[config.mk]
export PLATFORM = asap7
export DESIGN_NAME = onehot_decoder_accum_flat
export DESIGN_NICKNAME = d
export VERILOG_FILES = /design/src/rtl/onehot_decoder_accum_if.sv /design/src/rtl/onehot_decoder_accum.sv /design/src/flat_wrapper.sv
export SDC_FILE = /design/constraint.sdc
export NUM_CORES = 1
export LEC_CHECK = 0
export BUFFER_PORTS_ARGS = -buffer_cell BUFx3_ASAP7_75t_R
export CORE_ASPECT_RATIO = 1.1
export CORE_UTILIZATION = 35
export CORNER = TC
export CTS_CLUSTER_SIZE = 10
export DETAILED_ROUTE_END_ITERATION = 16
export GPL_TIMING_DRIVEN = 0
export PLACE_DENSITY = 0.65
export RECOVER_POWER = 25
export SYNTH_ARGS = -nofsm -noshare
export SYNTH_HDL_FRONTEND = slang
export SYNTH_SLANG_ARGS = --single-unit
[constraint.sdc]
# times in ps, capacitances in fF
create_clock -name clk -period 1158 [get_ports clk]
set_clock_uncertainty 10 [all_clocks]
set_input_delay 115.8 -clock clk [delete_from_list [all_inputs] [get_ports clk]]
set_output_delay 115.8 -clock clk [all_outputs]
set_load 1 [all_outputs]
[src/rtl/onehot_decoder_accum_if.sv]
// Valid/ready bundle for the one-hot decoder/accumulator: index beats in, one-hot results out.
// The master drives beats and result back-pressure; the slave is the decoder.
interface onehot_decoder_accum_if #(
   parameter int IDX_W = 3
);
   localparam int OUT_W = 1 << IDX_W;

   logic             mode;
   logic             in_valid;
   logic             in_ready;
   logic [IDX_W-1:0] in_index;
   logic             in_last;
   logic             out_valid;
   logic             out_ready;
   logic [OUT_W-1:0] out_onehot;
   logic [IDX_W:0]   out_count;
   logic             out_dup;

   modport master (
      output mode, in_valid, in_index, in_last, out_ready,
      input  in_ready, out_valid, out_onehot, out_count, out_dup
   );

   modport slave (
      input  mode, in_valid, in_index, in_last, out_ready,
      output in_ready, out_valid, out_onehot, out_count, out_dup
   );
endinterface

[src/rtl/onehot_decoder_accum.sv]
// Binary-index to one-hot decoder; in accumulate mode ORs a frame of indices into one request
// mask with popcount and duplicate detection. Results are registered behind valid/ready.
module onehot_decoder_accum #(
   parameter int IDX_W = 3
) (
   input logic                    clk,
   input logic                    rst_n,
   onehot_decoder_accum_if.slave  bus
);
   localparam int OUT_W = 1 << IDX_W;

   typedef enum logic {
      IDLE  = 1'b0,
      ACCUM = 1'b1
   } state_t;

   state_t           state_reg, state_next;
   logic [OUT_W-1:0] acc_reg, acc_next;
   logic             dup_reg, dup_next;
   logic             mode_reg, mode_next;
   logic             out_valid_reg, out_valid_next;
   logic [OUT_W-1:0] out_onehot_reg, out_onehot_next;
   logic [IDX_W:0]   out_count_reg, out_count_next;
   logic             out_dup_reg, out_dup_next;

   logic [OUT_W-1:0] dec;
   logic [OUT_W-1:0] base_acc;
   logic [OUT_W-1:0] new_acc;
   logic             base_dup;
   logic             new_dup;
   logic             mode_eff;
   logic             close_frame;
   logic             ready;
   logic             accept;

   function automatic logic [IDX_W:0] popcount(input logic [OUT_W-1:0] v);
      logic [IDX_W:0] c;
      c = '0;
      for (int i = 0; i < OUT_W; i++) begin
         c = c + (IDX_W+1)'(v[i]);
      end
      return c;
   endfunction

   for (genvar gi = 0; gi < OUT_W; gi++) begin : g_dec
      assign dec[gi] = (bus.in_index == IDX_W'(gi));
   end

   assign ready  = !out_valid_reg || bus.out_ready;
   assign accept = bus.in_valid && ready;

   // A beat in IDLE starts from an empty mask, so single-mode words and one-beat frames
   // fall out of the same OR/dup path as the last beat of a longer frame.
   assign mode_eff    = (state_reg == IDLE) ? bus.mode : mode_reg;
   assign base_acc    = (state_reg == ACCUM) ? acc_reg : '0;
   assign base_dup    = (state_reg == ACCUM) && dup_reg;
   assign new_acc     = base_acc | dec;
   assign new_dup     = base_dup || (|(base_acc & dec));
   assign close_frame = !mode_eff || bus.in_last;

   always_comb begin
      state_next      = state_reg;
      acc_next        = acc_reg;
      dup_next        = dup_reg;
      mode_next       = mode_reg;
      out_valid_next  = out_valid_reg && !bus.out_ready;
      out_onehot_next = out_onehot_reg;
      out_count_next  = out_count_reg;
      out_dup_next    = out_dup_reg;

      if (accept) begin
         mode_next = mode_eff;
         if (close_frame) begin
            out_valid_next  = 1'b1;
            out_onehot_next = new_acc;
            out_count_next  = popcount(new_acc);
            out_dup_next    = new_dup;
            acc_next        = '0;
            dup_next        = 1'b0;
            state_next      = IDLE;
         end else begin
            acc_next   = new_acc;
            dup_next   = new_dup;
            state_next = ACCUM;
         end
      end
   end

   always_ff @(posedge clk) begin
      if (!rst_n) begin
         state_reg      <= IDLE;
         acc_reg        <= '0;
         dup_reg        <= 1'b0;
         mode_reg       <= 1'b0;
         out_valid_reg  <= 1'b0;
         out_onehot_reg <= '0;
         out_count_reg  <= '0;
         out_dup_reg    <= 1'b0;
      end else begin
         state_reg      <= state_next;
         acc_reg        <= acc_next;
         dup_reg        <= dup_next;
         mode_reg       <= mode_next;
         out_valid_reg  <= out_valid_next;
         out_onehot_reg <= out_onehot_next;
         out_count_reg  <= out_count_next;
         out_dup_reg    <= out_dup_next;
      end
   end

   assign bus.in_ready   = ready;
   assign bus.out_valid  = out_valid_reg;
   assign bus.out_onehot = out_onehot_reg;
   assign bus.out_count  = out_count_reg;
   assign bus.out_dup    = out_dup_reg;
endmodule

[src/flat_wrapper.sv]
// flat-port wrapper written by rule: the top's interface ports become plain ports
module onehot_decoder_accum_flat 
#(
   parameter int IDX_W = 3
)
  (clk, rst_n, bus_mode, bus_in_valid, bus_in_index, bus_in_last, bus_out_ready, bus_in_ready, bus_out_valid, bus_out_onehot, bus_out_count, bus_out_dup);
  onehot_decoder_accum_if #(.IDX_W(IDX_W)) bus_i ();
  input logic clk;
  input logic rst_n;
  input wire logic [$bits(bus_i.mode)-1:0] bus_mode;
  input wire logic [$bits(bus_i.in_valid)-1:0] bus_in_valid;
  input wire logic [$bits(bus_i.in_index)-1:0] bus_in_index;
  input wire logic [$bits(bus_i.in_last)-1:0] bus_in_last;
  input wire logic [$bits(bus_i.out_ready)-1:0] bus_out_ready;
  output wire logic [$bits(bus_i.in_ready)-1:0] bus_in_ready;
  output wire logic [$bits(bus_i.out_valid)-1:0] bus_out_valid;
  output wire logic [$bits(bus_i.out_onehot)-1:0] bus_out_onehot;
  output wire logic [$bits(bus_i.out_count)-1:0] bus_out_count;
  output wire logic [$bits(bus_i.out_dup)-1:0] bus_out_dup;
  assign bus_i.mode = bus_mode;
  assign bus_i.in_valid = bus_in_valid;
  assign bus_i.in_index = bus_in_index;
  assign bus_i.in_last = bus_in_last;
  assign bus_i.out_ready = bus_out_ready;
  assign bus_in_ready = bus_i.in_ready;
  assign bus_out_valid = bus_i.out_valid;
  assign bus_out_onehot = bus_i.out_onehot;
  assign bus_out_count = bus_i.out_count;
  assign bus_out_dup = bus_i.out_dup;
  onehot_decoder_accum #(.IDX_W(IDX_W)) u_core (.clk(clk), .rst_n(rst_n), .bus(bus_i));
endmodule
After elaboration in Yosys (flattened, before gate mapping):

Cells that the tools add are included.

* flip-flop bits (word level): 25
* input port bits: 9
* logic and storage cells: 43

* $add $sub $neg: 7
* equal/unequal tests: 7
* mux-type cells: 7
* bitwise logic cells: 2
* reductions and logical operators: 12

Operators with widths (number)
* adder 4 x 1 -> 4 bit: 6
* 2-to-1 mux 8 bit: 2
* equality test 3 bit, second input constant: 4
* bitwise AND 8 bit: 1
* OR 8 bit: 1
* OR reduction 8 bit: 1
* equality test 3 x 2 -> 1 bit, second input constant: 2
* 2-to-1 mux 1 bit: 5
* equality test 3 x 1 -> 1 bit, second input constant: 1
* logical AND 1 bit: 3
* logical NOT 1 bit: 3
* logical NOT 3 bit: 1
* logical OR 1 bit: 3
* adder 1 x 1 -> 2 bit: 1
* AND reduction 2 bit: 1

Longest topological paths before layout:

Gate-level depths: netlist (run 1).

* depth in word-level cells: 9
* gate-level depth with buffers: 13
* gate-level depth less buffers: 12

Worst setup path after synthesis (run 1):

Ideal clock, no wire load.

* kind: in2reg
* start point: input port bus_in_index[0]
* end point: register u_core.out_count_reg[2], in the netlist u_core.bus.out_count[2]
* arrival: 482.1 ps
* required time: 1126.4 ps
* path slack: 644.2 ps
* stages: 12
* path through: BUFx6f OR2x2 OR2x2 OA21x2 BUFx2 FAx1 FAx1 INVx1 FAx1 AO21x1 XOR2x1 AOI221x1

* cells in the longest elaborated chain, start to end: 9
* elaborated cells on any way between the ends: 16

Ends and longest elaborated chain
* start, declared: RTL line flat_wrapper.sv:12 `input wire logic [$bits(bus_i.in_index)-1:0] bus_in_index;`
* equality test 3 x 1 -> 1 bit / logical NOT 3 bit (equally long branches): RTL line onehot_decoder_accum.sv:46 `assign dec[gi] = (bus.in_index == IDX_W'(gi));`
* OR 8 bit (*): RTL line onehot_decoder_accum.sv:57 `assign new_acc = base_acc | dec;`
* adder 1 x 1 -> 2 bit: RTL line onehot_decoder_accum.sv:40 `c = c + (IDX_W+1)'(v[i]);`
* adder 4 x 1 -> 4 bit (5 in series): RTL line onehot_decoder_accum.sv:40
* adder 4 x 1 -> 4 bit (*): RTL line onehot_decoder_accum.sv:40
* end signal, assigned: RTL line onehot_decoder_accum.sv:106 `out_count_reg <= out_count_next;`
* end, declared: RTL line onehot_decoder_accum.sv:23 `logic [IDX_W:0] out_count_reg, out_count_next;`

Every way passes the cells marked *; elsewhere a longest branch is shown, timed or not.
A chain may end at the register's enable or synchronous reset.

Final worst setup path (run 1):

* start point: input port bus_in_index[2]
* end point: register u_core.out_count_reg[2], in the netlist u_core.bus.out_count[2]

The elaborated chain is that of the path after synthesis.

==> flow_metrics.env, run 1 <==
export IMPL_clk_latency_ps=52
export IMPL_grt_pass1_wl_um=649
export IMPL_overflow=0
export IMPL_crit_required_ps=1183
export IMPL_start_kind="input pin"
export IMPL_syn_to_final_growth_pct=17.45
export IMPL_p_per_area_nw_per_um2=2169
export IMPL_path_clk_slew_ps=43
export IMPL_rr_worst_depth=11
export IMPL_timing_rr_start="u_core.state_reg$_SDFFE_PN0P_"
export IMPL_die_h_um=10.33
export IMPL_drc_errors=0
export IMPL_end_kind="flip-flop"
export IMPL_reg2reg_to="u_core.bus.out_count[2]$_SDFFE_PN0P_"
export IMPL_status="finished clean"
export IMPL_rsz0062_at_grt="false"
export IMPL_htreeDepth=1
export IMPL_first_pass_iters=3
export IMPL_dr_wl_m3_um=190
export IMPL_worstPathArrival_ps=529
export IMPL_cts_buffer_depth=2
export IMPL_io_buffers=21
export IMPL_grt_pass1_vias=1456
export IMPL_synth_most_common_cell="INVx1"
export IMPL_final_hold_viol_count=0
export IMPL_post_cts_resized=0
export IMPL_fin_crit_sh_pct=43.49
export IMPL_core_area_sq_um=60.80
export IMPL_antenna_left=0
export IMPL_place_congestion=0.4974
export IMPL_synthCells=177
export IMPL_num_antenna_cells=0
export IMPL_p_leak_nw=23.25
export IMPL_yosys_most_used_dff="DFFHQNx1"
export IMPL_num_io_pins=24
export IMPL_clock_sinks=25
export IMPL_drive_gt1_share_pct=43.07
export IMPL_drv_cap=0
export IMPL_worstHoldStart="u_core.bus.out_count[2]$_SDFFE_PN0P_"
export IMPL_vias_per_cell=5.855
export IMPL_grtUsageTotal_pct=5.012
export IMPL_ys_types=32
export IMPL_wl_m4_um=28
export IMPL_dieArea_sq_um=98.81
export IMPL_worst_pin_slew_ps=106.5
export IMPL_cts_setup_buffers=0
export IMPL_period_minus_slack_ps=503.6
export IMPL_start_util_pct=36.28
export IMPL_nNetsFinal=215
export IMPL_maxUsedRoutingLayer="M5"
export IMPL_drtIter0Drc=38
export IMPL_cts_tree="built"
export IMPL_finalSetupViolCount=0
export IMPL_min_to="u_core.bus.out_count[2]$_SDFFE_PN0P_"
export IMPL_yosysTopAreaCell="DFFHQNx1"
export IMPL_hold_path_class="reg2reg"
export IMPL_ys_ff_latch=25
export IMPL_synth_seq_area_share_pct=33.05
export IMPL_fin_util_pct=42.61
export IMPL_yosysTopAreaCellShare_pct=33.05
export IMPL_async_reset_ff_share_pct=0
export IMPL_rrSetupSlack_ps=660
export IMPL_criticalPathCategory="in2reg"
export IMPL_slew_headroom_pct=66.71
export IMPL_dpl_hpwl_um=303.2
export IMPL_synth_warnings=1
export IMPL_path_max_fanout=10
export IMPL_slew_violations=0
export IMPL_die_w_um=9.569
export IMPL_avgSynthCellArea_sq_um=0.1246
export IMPL_synth_area_sq_um=22.06
export IMPL_root_buffer="BUFx2"
export IMPL_numCtsBuffers=3
export IMPL_fmax_ghz=1.986
export IMPL_setup_tns_ps=0
export IMPL_num_rows=30
export IMPL_wl_m2_um=154
export IMPL_synth_area_leaders="DFFHQNx1 (33%), OAI22x1 (8.6%), OA211x2 (5.8%)"
export IMPL_routed_wl_um=385
export IMPL_wire_per_inst_um=1.469
export IMPL_hold_buffers=0
export IMPL_synth_nets=189
export IMPL_grt_max_degree=15
export IMPL_holdPathStages=1
export IMPL_dr_total_vias=1534
export IMPL_peakVddDrop_mv=0.4988
export IMPL_ys_top_cells_by_count="INVx1 (27), DFFHQNx1 (25), AND2x2 (13), AO21x1 (13), OAI22x1 (13)"
## cell type report
cell class	instances	area [sq um]
Clock buffer	4	0.4228
Multi-Input combinational cell	105	11.71
Tap cell	60	1.750
Fill cell	323	34.89
Buffer	17	1.516
Sequential cell	25	7.290
Inverter	30	1.385
Timing Repair Buffer	21	1.837
## how the worst max path moves through the flow
stage	end	cells after the start	startpoint	slack [ps]
final	u_core.bus.out_count[2]$_SDFFE_PN0P_	12	bus_in_index[2]	654
after global placement	u_core.bus.out_count[2]$_SDFFE_PN0P_	12	bus_in_index[2]	596
after detailed placement	u_core.bus.out_count[2]$_SDFFE_PN0P_	12	bus_in_index[2]	595
after CTS	u_core.bus.out_count[2]$_SDFFE_PN0P_	12	bus_in_index[2]	652
after global routing	u_core.bus.out_count[2]$_SDFFE_PN0P_	11	u_core.state_reg$_SDFFE_PN0P_	637
after floorplan	u_core.bus.out_count[2]$_SDFFE_PN0P_	12	bus_in_index[0]	644
## cells by family (layout without fill, tap and decap cells)
logic type,after synthesis,after routing,share of synthesized area (%)
xor+xnor,4,4,3.106
flops,25,25,33.05
buf+inv,47,72,13.35
fa+ha+maj,3,3,2.776
simple gates,39,39,16.52
compound gates,59,59,31.20
## cells in the final DEF (no fill, tap or decap), drive strengths merged, types with 4 or more instances in the layout
cell / n
INV: 30
OA21: 9
OR3: 5
DFFHQN: 25
AOI21: 4
NAND2: 8
AO21: 14
BUF: 42
AND2: 15
OAI22: 13
OA211: 11
OR2: 4
## routing by layer
layer	global-route usage, %	vias to the layer above
M1	-	630
M2	11.14	826
M3	9.997	65
M4	1.403	13
M5	1.777	0
M6	0	0
M7	0	-
## critical path: stages
cell and delay, ps:
BUFx3 16, BUFx6f 21, OR3x1 40, OAI21x1 17
XNOR2x2 42, FAx1 68, FAx1 76, INVx1 20
FAx1 35, AO21x1 35, XOR2x1 26, AOI221x1 15
## report_power, final
part           internal (mW)  leakage (nW)  switching, mW
clock                0.00631         0.512        0.00809
sequential            0.0271          5.56       0.000466
combinational        0.00702          17.2        0.00724
total                 0.0404          23.3         0.0158
## through the flow
stage	setup WS (ps)	cells	area (sq um)	power, mW	hold WS, ps
detailed placement	595.0	258	25.65	0.04333	50.43
global route	637.4	262	25.91	0.05781	54.10
global placement	595.6	258	25.65	0.04333	51.65
CTS	652.3	262	26.07	0.05673	51.04
finish	654.4	262	25.91	0.05621	50.79
floorplan	644.2	177	22.06	0.04003	48.41
No activity file was read; power rests on OpenSTA's default activity.
==> inputs of run 2 (changes only) <==
==> constraint.sdc (replaced) <==
# times in ps, capacitances in fF
create_clock -name clk -period 490 [get_ports clk]
set_clock_uncertainty 10 [all_clocks]
set_input_delay 49 -clock clk [delete_from_list [all_inputs] [get_ports clk]]
set_output_delay 49 -clock clk [all_outputs]
set_load 1 [all_outputs]
==> run 2 against run 1 <==
Via count rose by 1.3%. Largest cell class unchanged. Largest power group unchanged. First-iteration DRC count rose by 16%. Global-route usage barely moved. Highest routed layer unchanged. Hold slack got worse by 39 ps. Non-clock buffer count rose by 1. Setup slack got worse by 630 ps. Combinational power rose by 140%. Flip-flop and latch count did not move. Sequential power rose by 140%. Power rose by 140%. Register-to-register slack got worse by 640 ps.
==> flow_metrics.env, run 2 (synthesized netlist as in run 1, its figures left out) <==
export IMPL_status="finished clean"
export IMPL_rrSetupSlack_ps=24
export IMPL_num_antenna_cells=0
export IMPL_start_util_pct=36.28
export IMPL_grtUsagem4_pct=1.403
export IMPL_p_per_area_nw_per_um2=5126
export IMPL_final_cell_area_sq_um=26.04
export IMPL_first_pass_iters=3
export IMPL_grt_pass1_wl_um=649
export IMPL_antenna_left=0
export IMPL_cts_buffer_depth=2
export IMPL_place_area_sq_um=25.65
export IMPL_drv_cap=0
export IMPL_die_h_um=10.33
export IMPL_path_clk_slew_ps=44
export IMPL_slew_headroom_pct=77.48
export IMPL_clock_sinks=25
export IMPL_final_common_cell="INVx1"
export IMPL_worst_pin_slew_ps=72.05
export IMPL_gr_usage_m3_pct=9.966
export IMPL_mostFrequentLayoutCells="INVx1 (27), DFFHQNx1 (25), BUFx3 (21)"
export IMPL_syn_to_final_growth_pct=18.04
export IMPL_grt_busiest_layer="M2"
export IMPL_grtUsageTotal_pct=4.997
export IMPL_numCtsBuffers=3
export IMPL_die_w_um=9.569
export IMPL_total_power_mw=0.1335
export IMPL_fin_crit_sh_pct=95.05
export IMPL_drive_gt1_share_pct=43.84
export IMPL_overflow=0
export IMPL_crit_required_ps=520
export IMPL_peakVddDrop_mv=1.184
export IMPL_root_buffer="BUFx2"
export IMPL_drc_errors=0
export IMPL_p_leak_nw=23.31
export IMPL_dpl_hpwl_um=303.2
export IMPL_dr_total_vias=1554
export IMPL_clk_latency_ps=52
export IMPL_core_area_sq_um=60.80
export IMPL_nNetsFinal=216
export IMPL_routed_wl_um=385
export IMPL_worstPathArrival_ps=495
export IMPL_fmax_ghz=2.147
export IMPL_hold_buffers=0
export IMPL_fillers=331
export IMPL_dieArea_sq_um=98.81
export IMPL_postLayoutSetupSlackWorst_ps=24.27
export IMPL_num_io_pins=24
export IMPL_rsz0062_at_grt="false"
export IMPL_cts_tree="built"
export IMPL_path_max_fanout=17
export IMPL_start_kind="flip-flop"
export IMPL_vias_per_cell=5.909
export IMPL_io_buffers=21
export IMPL_period_minus_slack_ps=465.7
export IMPL_end_kind="flip-flop"
export IMPL_grt_pass1_vias=1466
export IMPL_pre_cts_ws_ps=-6.250
export IMPL_place_congestion=0.4974
export IMPL_criticalPathCategory="reg2reg"
export IMPL_hold_path_class="in2reg"
export IMPL_grtUsagem2_pct=11.14
export IMPL_finalSetupViolCount=0
export IMPL_slew_violations=0
export IMPL_grt_max_degree=18
export IMPL_htreeDepth=1
export IMPL_wire_per_inst_um=1.464
export IMPL_drtIter0Drc=44
export IMPL_final_hold_viol_count=0
export IMPL_num_rows=30
-- run 2: area by class of cell --
| type | instances | area (sq um) | area share (%) |
|---|---|---|---|
| buffer | 16 | 1.487 | 5.711 |
| clock buffer | 4 | 0.4228 | 1.624 |
| inverter | 30 | 1.385 | 5.319 |
| multi-input combinational | 105 | 11.82 | 45.41 |
| sequential | 25 | 7.290 | 28.00 |
| tap | 60 | 1.750 | 6.719 |
| timing repair buffer | 23 | 1.881 | 7.223 |
-- run 2: layer usage --
layer	share of wire (%)	wire [um]
M5	2.9	11
M2	40	155
M3	49	189
M4	7.3	28
M7	0	0
M6	0	0
-- run 2: where the power goes --
part	total, mW	leakage, nW	switching (mW)	internal, mW
registers	0.0650	5.56	0.00110	0.0639
clock network	0.0342	0.512	0.0193	0.0149
logic	0.0343	17.2	0.0175	0.0167
total	0.133	23.3	0.0379	0.0956
-- run 2: worst paths after layout --
path	end	cells past startpoint	start
min reg2reg	u_core.bus.out_count[2]$_SDFFE_PN0P_	1	u_core.bus.out_count[2]$_SDFFE_PN0P_
max	u_core.bus.out_count[2]$_SDFFE_PN0P_	10	u_core.state_reg$_SDFFE_PN0P_
max reg2reg	u_core.bus.out_count[2]$_SDFFE_PN0P_	10	u_core.state_reg$_SDFFE_PN0P_
min	u_core.bus.out_valid$_SDFF_PN0_	3	rst_n
-- run 2: worst max-delay path, stage by stage (launching register included) --
cell,delay [ps]
DFFHQNx1,57
BUFx3,36
OAI21x1,31
XNOR2x2,43
FAx1,73
FAx1,72
INVx1,22
FAx1,33
AO21x1,33
XOR2x1,26
AOI221x1,15
-- run 2: what timing repair did --
action	CTS	global route
setup endpoints to repair	1	0
setup buffers	2	0
resized for setup	0	0
-- run 2: per-stage QoR --
step	setup TNS (ps)	utilization (%)	instances	hold WS [ps]
after floorplan	0	-	177	48.41
after global placement	-5.613	42.18	258	51.65
after detailed placement	-6.250	42.18	258	50.43
after CTS	0	43.05	263	11.17
after global routing	0	42.83	263	11.43
final	0	42.83	263	11.96
